[src/rtl/alu_mul_seq.sv]
// alu_mul_seq: shift-add 16x16 multiplier sequencing the shared ALU; define ALU_MUL_EARLY_EXIT_EN to stop once the multiplier is exhausted
module alu_mul_seq #(
  parameter int WIDTH = 16
) (
  input  logic             CLK,
  input  logic             RST,
  input  logic             START,
  input  logic [WIDTH-1:0] OP_A,
  input  logic [WIDTH-1:0] OP_B,
  output logic             BUSY,
  output logic             DONE,
  output logic [WIDTH-1:0] PRODUCT,
  output logic [WIDTH-1:0] ALU_LEFT,
  output logic [WIDTH-1:0] ALU_RIGHT,
  output logic             ALU_ADD,
  output logic             ALU_SHL,
  output logic             ALU_SHR,
  input  logic [WIDTH-1:0] ALU_RESULT
);
  localparam int CW = $clog2(WIDTH);
  typedef enum logic [2:0] {IDLE, ADD, SHL, SHR, FIN} state_t;
  state_t state_q, state_d;
  logic [WIDTH-1:0] acc_q, acc_d, mcand_q, mcand_d, mplier_q, mplier_d, product_q, product_d;
  logic [CW-1:0] cnt_q, cnt_d;
  logic go, last;
  assign go = state_q == IDLE && START;
`ifdef ALU_MUL_EARLY_EXIT_EN
  assign last = cnt_q == CW'(WIDTH-1) || ALU_RESULT == '0;
`else
  assign last = cnt_q == CW'(WIDTH-1);
`endif
  always_ff @(posedge CLK) begin
    if (RST) begin
      state_q   <= IDLE;
      acc_q     <= '0;
      mcand_q   <= '0;
      mplier_q  <= '0;
      cnt_q     <= '0;
      product_q <= '0;
    end else begin
      state_q   <= state_d;
      acc_q     <= acc_d;
      mcand_q   <= mcand_d;
      mplier_q  <= mplier_d;
      cnt_q     <= cnt_d;
      product_q <= product_d;
    end
  end
  always_comb begin
    state_d   = state_q == IDLE ? (START ? ADD : IDLE) :
                state_q == ADD  ? SHL :
                state_q == SHL  ? SHR :
                state_q == SHR  ? (last ? FIN : ADD) : IDLE;
    acc_d     = go ? '0 : ALU_ADD ? ALU_RESULT : acc_q;
    mcand_d   = go ? OP_A : ALU_SHL ? ALU_RESULT : mcand_q;
    mplier_d  = go ? OP_B : ALU_SHR ? ALU_RESULT : mplier_q;
    cnt_d     = go ? '0 : ALU_SHR ? cnt_q + CW'(1) : cnt_q;
    product_d = ALU_SHR && last ? acc_q : product_q;
  end
  always_comb begin
    ALU_ADD   = state_q == ADD && mplier_q[0];
    ALU_SHL   = state_q == SHL;
    ALU_SHR   = state_q == SHR;
    ALU_LEFT  = ALU_ADD ? acc_q : ALU_SHL ? mcand_q : ALU_SHR ? mplier_q : '0;
    ALU_RIGHT = ALU_ADD ? mcand_q : '0;
    BUSY      = state_q == ADD || ALU_SHL || ALU_SHR;
    DONE      = state_q == FIN;
    PRODUCT   = product_q;
  end
endmodule

[config.mk]
export PLATFORM = asap7
export DESIGN_NAME = alu_mul_seq
export DESIGN_NICKNAME = d
export VERILOG_FILES = /design/src/rtl/alu_mul_seq.sv
export SDC_FILE = /design/constraint.sdc
export NUM_CORES = 1
export LEC_CHECK = 0
export BUFFER_PORTS_ARGS = -buffer_cell BUFx4_ASAP7_75t_R
export CAP_MARGIN = 5
export CORE_MARGIN = 1
export CORE_UTILIZATION = 52
export CORNER = BC
export CTS_CLUSTER_DIAMETER = 10
export CTS_CLUSTER_SIZE = 14
export DETAILED_ROUTE_END_ITERATION = 8
export PLACE_DENSITY_LB_ADDON = 0.05
export SETUP_SLACK_MARGIN = 30.0
export SLEW_MARGIN = 25
export SYNTH_ARGS = -nofsm -noshare
export SYNTH_HDL_FRONTEND = slang
export SYNTH_SLANG_ARGS = --single-unit
[constraint.sdc]
# times in ps, capacitances in fF
create_clock -name CLK -period 220 [get_ports CLK]
set_input_delay 11 -clock CLK [delete_from_list [all_inputs] [get_ports CLK]]
set_output_delay 11 -clock CLK [all_outputs]
set_load 1 [all_outputs]
# --- Yosys cells after proc, flatten, opt, wreduce, memory -nomap -nowiden ---
# Index checks and enable logic that the tools add are counted.
# Widths: inputs -> output; s select.
totals:
  output_inout_bits: 53
  reg_bits: 71
  wordCells: 35
op_classes:
  add_sub_neg: 1
  mux: 14
  reduce_logical: 9
  n_eq_ne: 5
op_table:
  columns: ["operator", "n"]
  rows:
  - ["$mux 16", 8]
  - ["$mux 3", 5]
  - ["$eq 3x2->1 const B", 2]
  - ["$add 4x1->4 const B", 1]
  - ["$eq 4x4->1 const B", 1]
  - ["$reduce_bool 2->1", 2]
  - ["$eq 3x1->1 const B", 1]
  - ["$eq 3x3->1 const B", 1]
  - ["$logic_and 1x1->1", 3]
  - ["$logic_not 3->1", 1]
  - ["$logic_or 1x1->1", 2]
  - ["$reduce_or 2->1", 1]
  - ["$mux 1", 1]

# --- Longest topological paths before layout ---
# Gate-level depths: netlist of the first run.
depth:
  ltp_word: 6
  depth_mapped: 7
  depth_no_buf: 5

# --- Worst setup path before layout of the first run ---
# OpenSTA, ideal clock, no wires.
synth_path:
  path_type: "flip-flop to flip-flop"
  start: "register state_q[0]"
  end: "register product_q[12], in the netlist PRODUCT[12]"
  t_arrival_ps: 162.3
  slack_ps: 47.5
  path_stages_with_launch: 7
  cell_sequence: "DFFHQNx1 > INVx1 > BUFx3 > AND5x2 > BUFx6f > NAND2x1 > OA211x2"
synth_between:
  elab_chain_len: 2
synth_lines:
  columns: ["item", "line", "source"]
  rows:
  - ["start: declaration", "22", "state_t state_q, state_d;"]
  - ["start signal: assignment", "41", "state_q <= state_d;"]
  - ["$eq 3x2->1", "63", "ALU_SHR = state_q == SHR;"]
  - ["$logic_and 1x1->1", "58", "product_d = ALU_SHR && last ? acc_q : product_q;"]
  - ["end signal: assignment", "46", "product_q <= product_d;"]
  - ["end: declaration", "23", "logic [WIDTH-1:0] acc_q, acc_d, mcand_q, mcand_d, mplier_q, mplier_d, product_q, product_d;"]
# Every way passes these cells.
# A chain may end at the register's enable or synchronous reset.

# --- Final worst setup path of the first run ---
layout_path:
  start: "register state_q[1]"
  end: "output ALU_LEFT[10]"
layout_between:
  elab_chain_len: 4
  elab_cells_between_ends: 7
  classes_between: "eq/ne: 3; mux: 3; reduce/logical: 1"
layout_lines:
  columns: ["item", "line", "source"]
  rows:
  - ["$eq 3x2->1", "63", null]
  - ["$mux 16 (2 in series)", "64", "ALU_LEFT = ALU_ADD ? acc_q : ALU_SHL ? mcand_q : ALU_SHR ? mplier_q : '0;"]
  - ["$mux 16 (*)", "64", null]
  - ["end: declaration", "13", "output logic [WIDTH-1:0] ALU_LEFT,"]
# Mark *: on every way between the ends. The rest lies on a longest branch, timed or not.

==> flow_metrics.env, run 1 <==
export IMPL_status="finished, violations left"
export IMPL_violations="setup timing"
export IMPL_dieHeight_um=12.34
export IMPL_seqPwrFrac_pct=42.4
export IMPL_grt_busiest_layer="M2"
export IMPL_fin_nets=710
export IMPL_synth_top_cell_by_area="DFFHQNx1"
export IMPL_cts_root_buffer="BUFx2"
export IMPL_peakVddDrop_uv=6273
export IMPL_cts_tree="built"
export IMPL_numClockSinks=71
export IMPL_core_area_sq_um=105.8
export IMPL_die_w_um=12.34
export IMPL_hold_ws_ps=2.799
export IMPL_critPathKind="reg2out"
export IMPL_rsz0062_at_grt="true"
export IMPL_timing_fmax_mhz=4462
export IMPL_synth_seq_cells=71
export IMPL_seq_area_frac_synth_pct=37.21
export IMPL_critical_path_top_delay_family="flip-flops"
export IMPL_synth_commonest_cells="DFFHQNx1, INVx1, AOI21x1"
export IMPL_rrSetupSlack_ps=12
export IMPL_min_period_over_period_pct=101.9
export IMPL_worstHoldEndpoint="acc_q[11]"
export IMPL_end_kind="output pin"
export IMPL_slew_violations=0
export IMPL_yosysWarnings=1
export IMPL_crit_start="state_q[1]"
export IMPL_synthToLayoutAreaGrowth_pct=43.76
export IMPL_final_cells=740
export IMPL_cts_made_buffers=9
export IMPL_num_antenna_cells=0
export IMPL_p_per_area_nw_per_um2=17020
export IMPL_clkPwrFrac_pct=21.8
export IMPL_start_kind="flop"
export IMPL_r2r_cells=9
export IMPL_synth_cells=438
export IMPL_drt_wirelength_per_cell_um=2.034
export IMPL_portBuffers=103
export IMPL_swShare_pct=32.41
export IMPL_synth_async_reset_ratio_pct=0
export IMPL_cap_violations=0
export IMPL_synth_area_per_cell_sq_um=0.1270
export IMPL_drt_pass1_iterations=5
export IMPL_grt_use_m4_pct=3.810
export IMPL_fp_row_count=38
export IMPL_die_area_sq_um=152.4
export IMPL_route_m3_wl_um=695
export IMPL_syn_cell_area_sq_um=55.64
export IMPL_slew_headroom_pct=77.96
export IMPL_cp_slowest_cell="DFFHQNx2"
export IMPL_finClkSkew_ps=3.485
export IMPL_clk_latency_ps=46
export IMPL_critPathRequiredTime_ps=209
export IMPL_overflow=0
export IMPL_syn_nets=489
export IMPL_netlist_area_leader_share_pct=37.21
export IMPL_cts_path_max_buffers=2
export IMPL_whs_path_depth=3
export IMPL_synth_ff_type="DFFHQNx1"
export IMPL_vias=5144
export IMPL_dp_cells=594
export IMPL_path_clk_slew_ps=27
export IMPL_crit_buf_inv=3
export IMPL_finalWorstPathRequiredPeriod_ps=224.1
export IMPL_grt_max_degree=36
export IMPL_m2_length_um=545
export IMPL_grtUsagem3_pct=21.95
export IMPL_leakagePower_uw=0.05432
export IMPL_drc=0
export IMPL_grt_pass1_wl_um=2273
export IMPL_crit_chain="INVx4 -> OR4x2 -> BUFx12f -> NOR2x1 -> AO221x1 -> BUFx4"
export IMPL_worst_slack_ps=-4.106
export IMPL_first_iter_violations=127
export IMPL_r2r_end="acc_q[5]"
export IMPL_setup_viol=20
export IMPL_initial_core_util_pct=52.58
export IMPL_vias_per_cell=6.951
export IMPL_worst_slew_pin_slew_ps=70.53
export IMPL_cp_arrival_ps=213
export IMPL_h_tree_depth=3
export IMPL_cpPeakStageDelay_ps=50
export IMPL_drive_gt1_share_pct=50.60
export IMPL_dp_hpwl_um=920.2
export IMPL_p_sw_uw=441.3
export IMPL_hold_class="in2reg"
export IMPL_synthTopCellsByArea="DFFHQNx1, AOI21x1, NOR2x1, AO221x1, NAND2x1"
export IMPL_p_comb_share_pct=35.7
export IMPL_intPower_uw=920.3
export IMPL_wl_um=1505
export IMPL_hp_start="ALU_RESULT[11]"
export IMPL_synth_cell_types=28
export IMPL_grt_total_usage_pct=11.64
export IMPL_place_gp_congestion=0.5551
export IMPL_ant_nets=0
export IMPL_globalRoutem2Util_pct=27.91
export IMPL_synth_most_common_cell="DFFHQNx1"
export IMPL_wl_m4_um=203
export IMPL_worstReg2RegStart="state_q[1]"
export IMPL_final_hold_viol_count=0
export IMPL_grt_pass1_vias=4655
export IMPL_cp_max_fo=14
export IMPL_io_pins=104
stage by stage:
stage / area, sq um / setup WS, ps / total power, uW / setup TNS, ps / utilization, %
finish: 79.99 / -4.106 / 1362 / -30.73 / 75.59
global route: 79.99 / -10.03 / 1394 / -204.4 / 75.59
CTS: 76.84 / -3.092 / 1310 / -27.20 / 72.61
detailed placement: 66.47 / 22.16 / 965.3 / 0 / 62.81
global placement: 66.47 / 26.11 / 962.4 / 0 / 62.81
floorplan: 55.64 / 47.46 / 882.3 / 0 / -
metal layers:
metal	share of wire, %	vias to the layer above
M1	-	1957
M2	36	2669
M3	46	438
M4	13	80
M5	4.1	0
M6	0	0
M7	0	-
how the worst max path moves through the flow:
stage | cells past startpoint | to | slack (ps)
2_1_floorplan | 6 | PRODUCT[12] | 47
3_3_place_gp | 5 | PRODUCT[9] | 26
3_5_place_dp | 5 | PRODUCT[12] | 22
4_1_cts | 6 | ALU_LEFT[11] | -3
5_1_grt | 6 | ALU_LEFT[9] | -10
6_report | 6 | ALU_LEFT[10] | -4
cells in the final DEF, fill, tap and decap left out, types with 16 or more instances in the layout:
cell type,count
BUFx4,92
DFFHQNx1,69
BUFx2,96
NOR2x1,36
INVx1,53
BUFx6f,22
OA211x2,24
AO21x1,21
AND4x1,25
NAND2x1,31
BUFx3,38
OA21x2,23
OAI21x1,16
AO221x1,22
AOI21x1,46
power groups by stage:
stage	Sequential [uW]	Clock (uW)	Combinational, uW
after CTS	577	296	437
after floorplan	591	0	291
after global placement	599	0	364
after global routing	580	311	504
final	577	297	487
after detailed placement	599	0	366
registers in the layout, indices dropped and copies added (netlist names):
register / cells
cnt_q: 4
mplier_q: 16
state_q: 3
mcand_q: 16
acc_q: 16
PRODUCT: 16
cells by family after synthesis:
group | after synthesis | synth area share, %
buffers and inverters | 97 | 11.35
XOR/XNOR | 1 | 0.2883
AO/OA/AOI/OAI | 153 | 31.63
flip-flops | 71 | 37.21
AND/OR/NAND/NOR | 116 | 19.52
tightest hold or removal path, stage by stage:
cell	delay, ps
BUFx2	10
BUFx4	18
OA211x2	22
repair_timing:
item / CTS / global route
endpoints found under the hold margin: 57 / 13
endpoints found under the setup margin: 60 / 76
gates cloned: 5 / 3
hold buffers: 80 / 13
setup buffers: 18 / 11
pin swaps: 4 / 24
resized for setup: 33 / 42
layout make-up:
type                            instances  area, sq um
Clock buffer                           14        1.268
Clock inverter                          2       0.1458
Fill cell                             513        25.84
Inverter                               57        2.610
Multi-Input combinational cell        271        29.15
Sequential cell                        71        20.73
Tap cell                               76        2.216
Timing Repair Buffer                  247        23.72
Timing Repair inverter                  2       0.1458
Note: power is estimated with default switching activity, not from simulation.
==> run 2, diff against run 1 <==
==> constraint.sdc (replaced) <==
# times in ps, capacitances in fF
create_clock -name CLK -period 240 [get_ports CLK]
set_input_delay 12 -clock CLK [delete_from_list [all_inputs] [get_ports CLK]]
set_output_delay 12 -clock CLK [all_outputs]
set_load 1 [all_outputs]
==> flow_metrics.env, run 2 (synthesis results as in run 1) <==
export IMPL_status="complete, no violations"
export IMPL_drive_gt1_share_pct=52.09
export IMPL_cts_path_max_buffers=2
export IMPL_grt_total_usage_pct=12.19
export IMPL_fp_row_count=38
export IMPL_final_common_cell="BUFx2"
export IMPL_worstHoldEndpoint="acc_q[8]"
export IMPL_numClockSinks=71
export IMPL_placed_area_sq_um=66.00
export IMPL_path_clk_slew_ps=27
export IMPL_initial_core_util_pct=52.58
export IMPL_dieHeight_um=12.34
export IMPL_place_gp_congestion=0.5490
export IMPL_cts_tree="built"
export IMPL_critPathRequiredTime_ps=228
export IMPL_final_area_sq_um=80.28
export IMPL_wl_um=1510
export IMPL_slew_headroom_pct=72.44
export IMPL_setup_viol=0
export IMPL_power_total_uw=1243
export IMPL_cp_arrival_ps=222
export IMPL_fin_nets=691
export IMPL_hold_class="in2reg"
export IMPL_rsz0062_at_grt="true"
export IMPL_drt_pass1_iterations=4
export IMPL_cpPeakStageDelay_ps=44
export IMPL_worst_slew_pin_slew_ps=88.19
export IMPL_hold_ws_ps=3.149
export IMPL_vias_per_cell=6.974
export IMPL_num_antenna_cells=0
export IMPL_tns_ps=0
export IMPL_vias=5028
export IMPL_rrSetupSlack_ps=32
export IMPL_p_per_area_nw_per_um2=15490
export IMPL_finClkSkew_ps=4.269
export IMPL_final_hold_viol_count=0
export IMPL_cp_max_fo=7
export IMPL_dp_cells=590
export IMPL_final_cell_mix="BUFx2, BUFx4, DFFHQNx1, INVx1, AOI21x1"
export IMPL_slew_violations=0
export IMPL_r2r_cells=7
export IMPL_critPathKind="reg2out"
export IMPL_r2r_end="mplier_q[5]"
export IMPL_peakVddDrop_uv=6586
export IMPL_cts_root_buffer="BUFx2"
export IMPL_dp_hpwl_um=927.4
export IMPL_worstReg2RegStart="state_q[1]"
export IMPL_path_common_cell="BUFx6f"
export IMPL_min_period_over_period_pct=97.48
export IMPL_die_w_um=12.34
export IMPL_drc=0
export IMPL_portBuffers=103
export IMPL_route_m3_wl_um=729
export IMPL_cp_slowest_cell="DFFHQNx1"
export IMPL_whs_path_depth=3
export IMPL_timing_fmax_mhz=4275
export IMPL_wl_m4_um=202
export IMPL_m2_length_um=515
export IMPL_end_kind="output pin"
export IMPL_leakagePower_uw=0.05469
export IMPL_first_iter_violations=103
export IMPL_overflow=0
export IMPL_h_tree_depth=3
export IMPL_final_cells=721
export IMPL_finalWorstPathRequiredPeriod_ps=233.9
export IMPL_start_kind="flop"
export IMPL_grt_max_degree=33
export IMPL_grt_pass1_wl_um=2335
export IMPL_io_pins=104
export IMPL_core_area_sq_um=105.8
export IMPL_cts_made_buffers=9
export IMPL_clk_latency_ps=47
export IMPL_cap_violations=0
export IMPL_grt_pass1_vias=4692
export IMPL_die_area_sq_um=152.4
export IMPL_drt_wirelength_per_cell_um=2.094
export IMPL_crit_chain="BUFx6f -> OR4x2 -> BUFx6f -> BUFx12f -> NOR2x2 -> AO221x1 -> BUFx4f"
export IMPL_hp_start="ALU_RESULT[8]"
export IMPL_ant_nets=0
export IMPL_synthToLayoutAreaGrowth_pct=44.29
-- run 2: cell types whose count changed in the layout (fill, tap and decap cells not counted), sizes merged --
cell	previous run	this run
BUF	261	241
INV	61	62
-- run 2: routing by layer --
layer  GRT usage [%]  share of wire, %
M2             26.70                34
M3             24.10                48
M4             5.397                13
M5             3.503               4.2
M6                 0                 0
M7                 0                 0
-- run 2: where the power goes --
group          leakage (uW)  switching [uW]  internal, uW  total [uW]
registers            0.0116            29.7           503         532
clock network       0.00108             161           126         287
logic                0.0420             215           208         424
total                0.0547             406           837        1240
-- run 2: critical path: cells and delay by family, from the launching register on --
family	cells	cell delay (ps)
buffers and inverters	4	65
AOI/OAI and AO/OA	1	17
DFF	1	44
and+or+nand+nor	2	41
-- run 2: worst max-delay path by stage --
stage / start / to / slack (ps) / cells past startpoint
after global placement: state_q[1] / ALU_LEFT[5] / 36 / 6
after floorplan: state_q[0] / PRODUCT[12] / 67 / 6
after global routing: state_q[0] / ALU_LEFT[4] / -0.8 / 7
final: state_q[0] / ALU_LEFT[4] / 6 / 7
after CTS: state_q[0] / ALU_LEFT[10] / 10 / 7
after detailed placement: state_q[1] / ALU_LEFT[5] / 34 / 6
-- run 2: final cells by class --
| cell class | count | area (sq um) |
|---|---|---|
| sequential | 71 | 20.72 |
| clock buffer | 14 | 1.341 |
| fill | 510 | 25.54 |
| clock inverter | 2 | 0.1458 |
| inverter | 57 | 2.654 |
| timing repair inverter | 3 | 0.2041 |
| timing repair buffer | 227 | 22.72 |
| tap | 76 | 2.216 |
| multi-input combinational | 271 | 30.28 |
-- run 2: what timing repair did --
item / 4_1_cts / 5_1_grt
setup endpoints to repair: 35 / 89
gates resized for setup: 69 / 37
setup buffers: 18 / 1
pin swaps: 1 / 5
cloned: 7 / 1
hold buffers: 78 / 10
endpoints found under the hold margin: 57 / 10
-- run 2: stage by stage --
stage          setup slack, ps  utilization (%)
3_5_place_dp             34.28            62.37
6_report                 6.057            75.86
5_1_grt                -0.7596            75.86
4_1_cts                  9.939            73.67
3_3_place_gp             36.16            62.37
2_1_floorplan            67.46                -
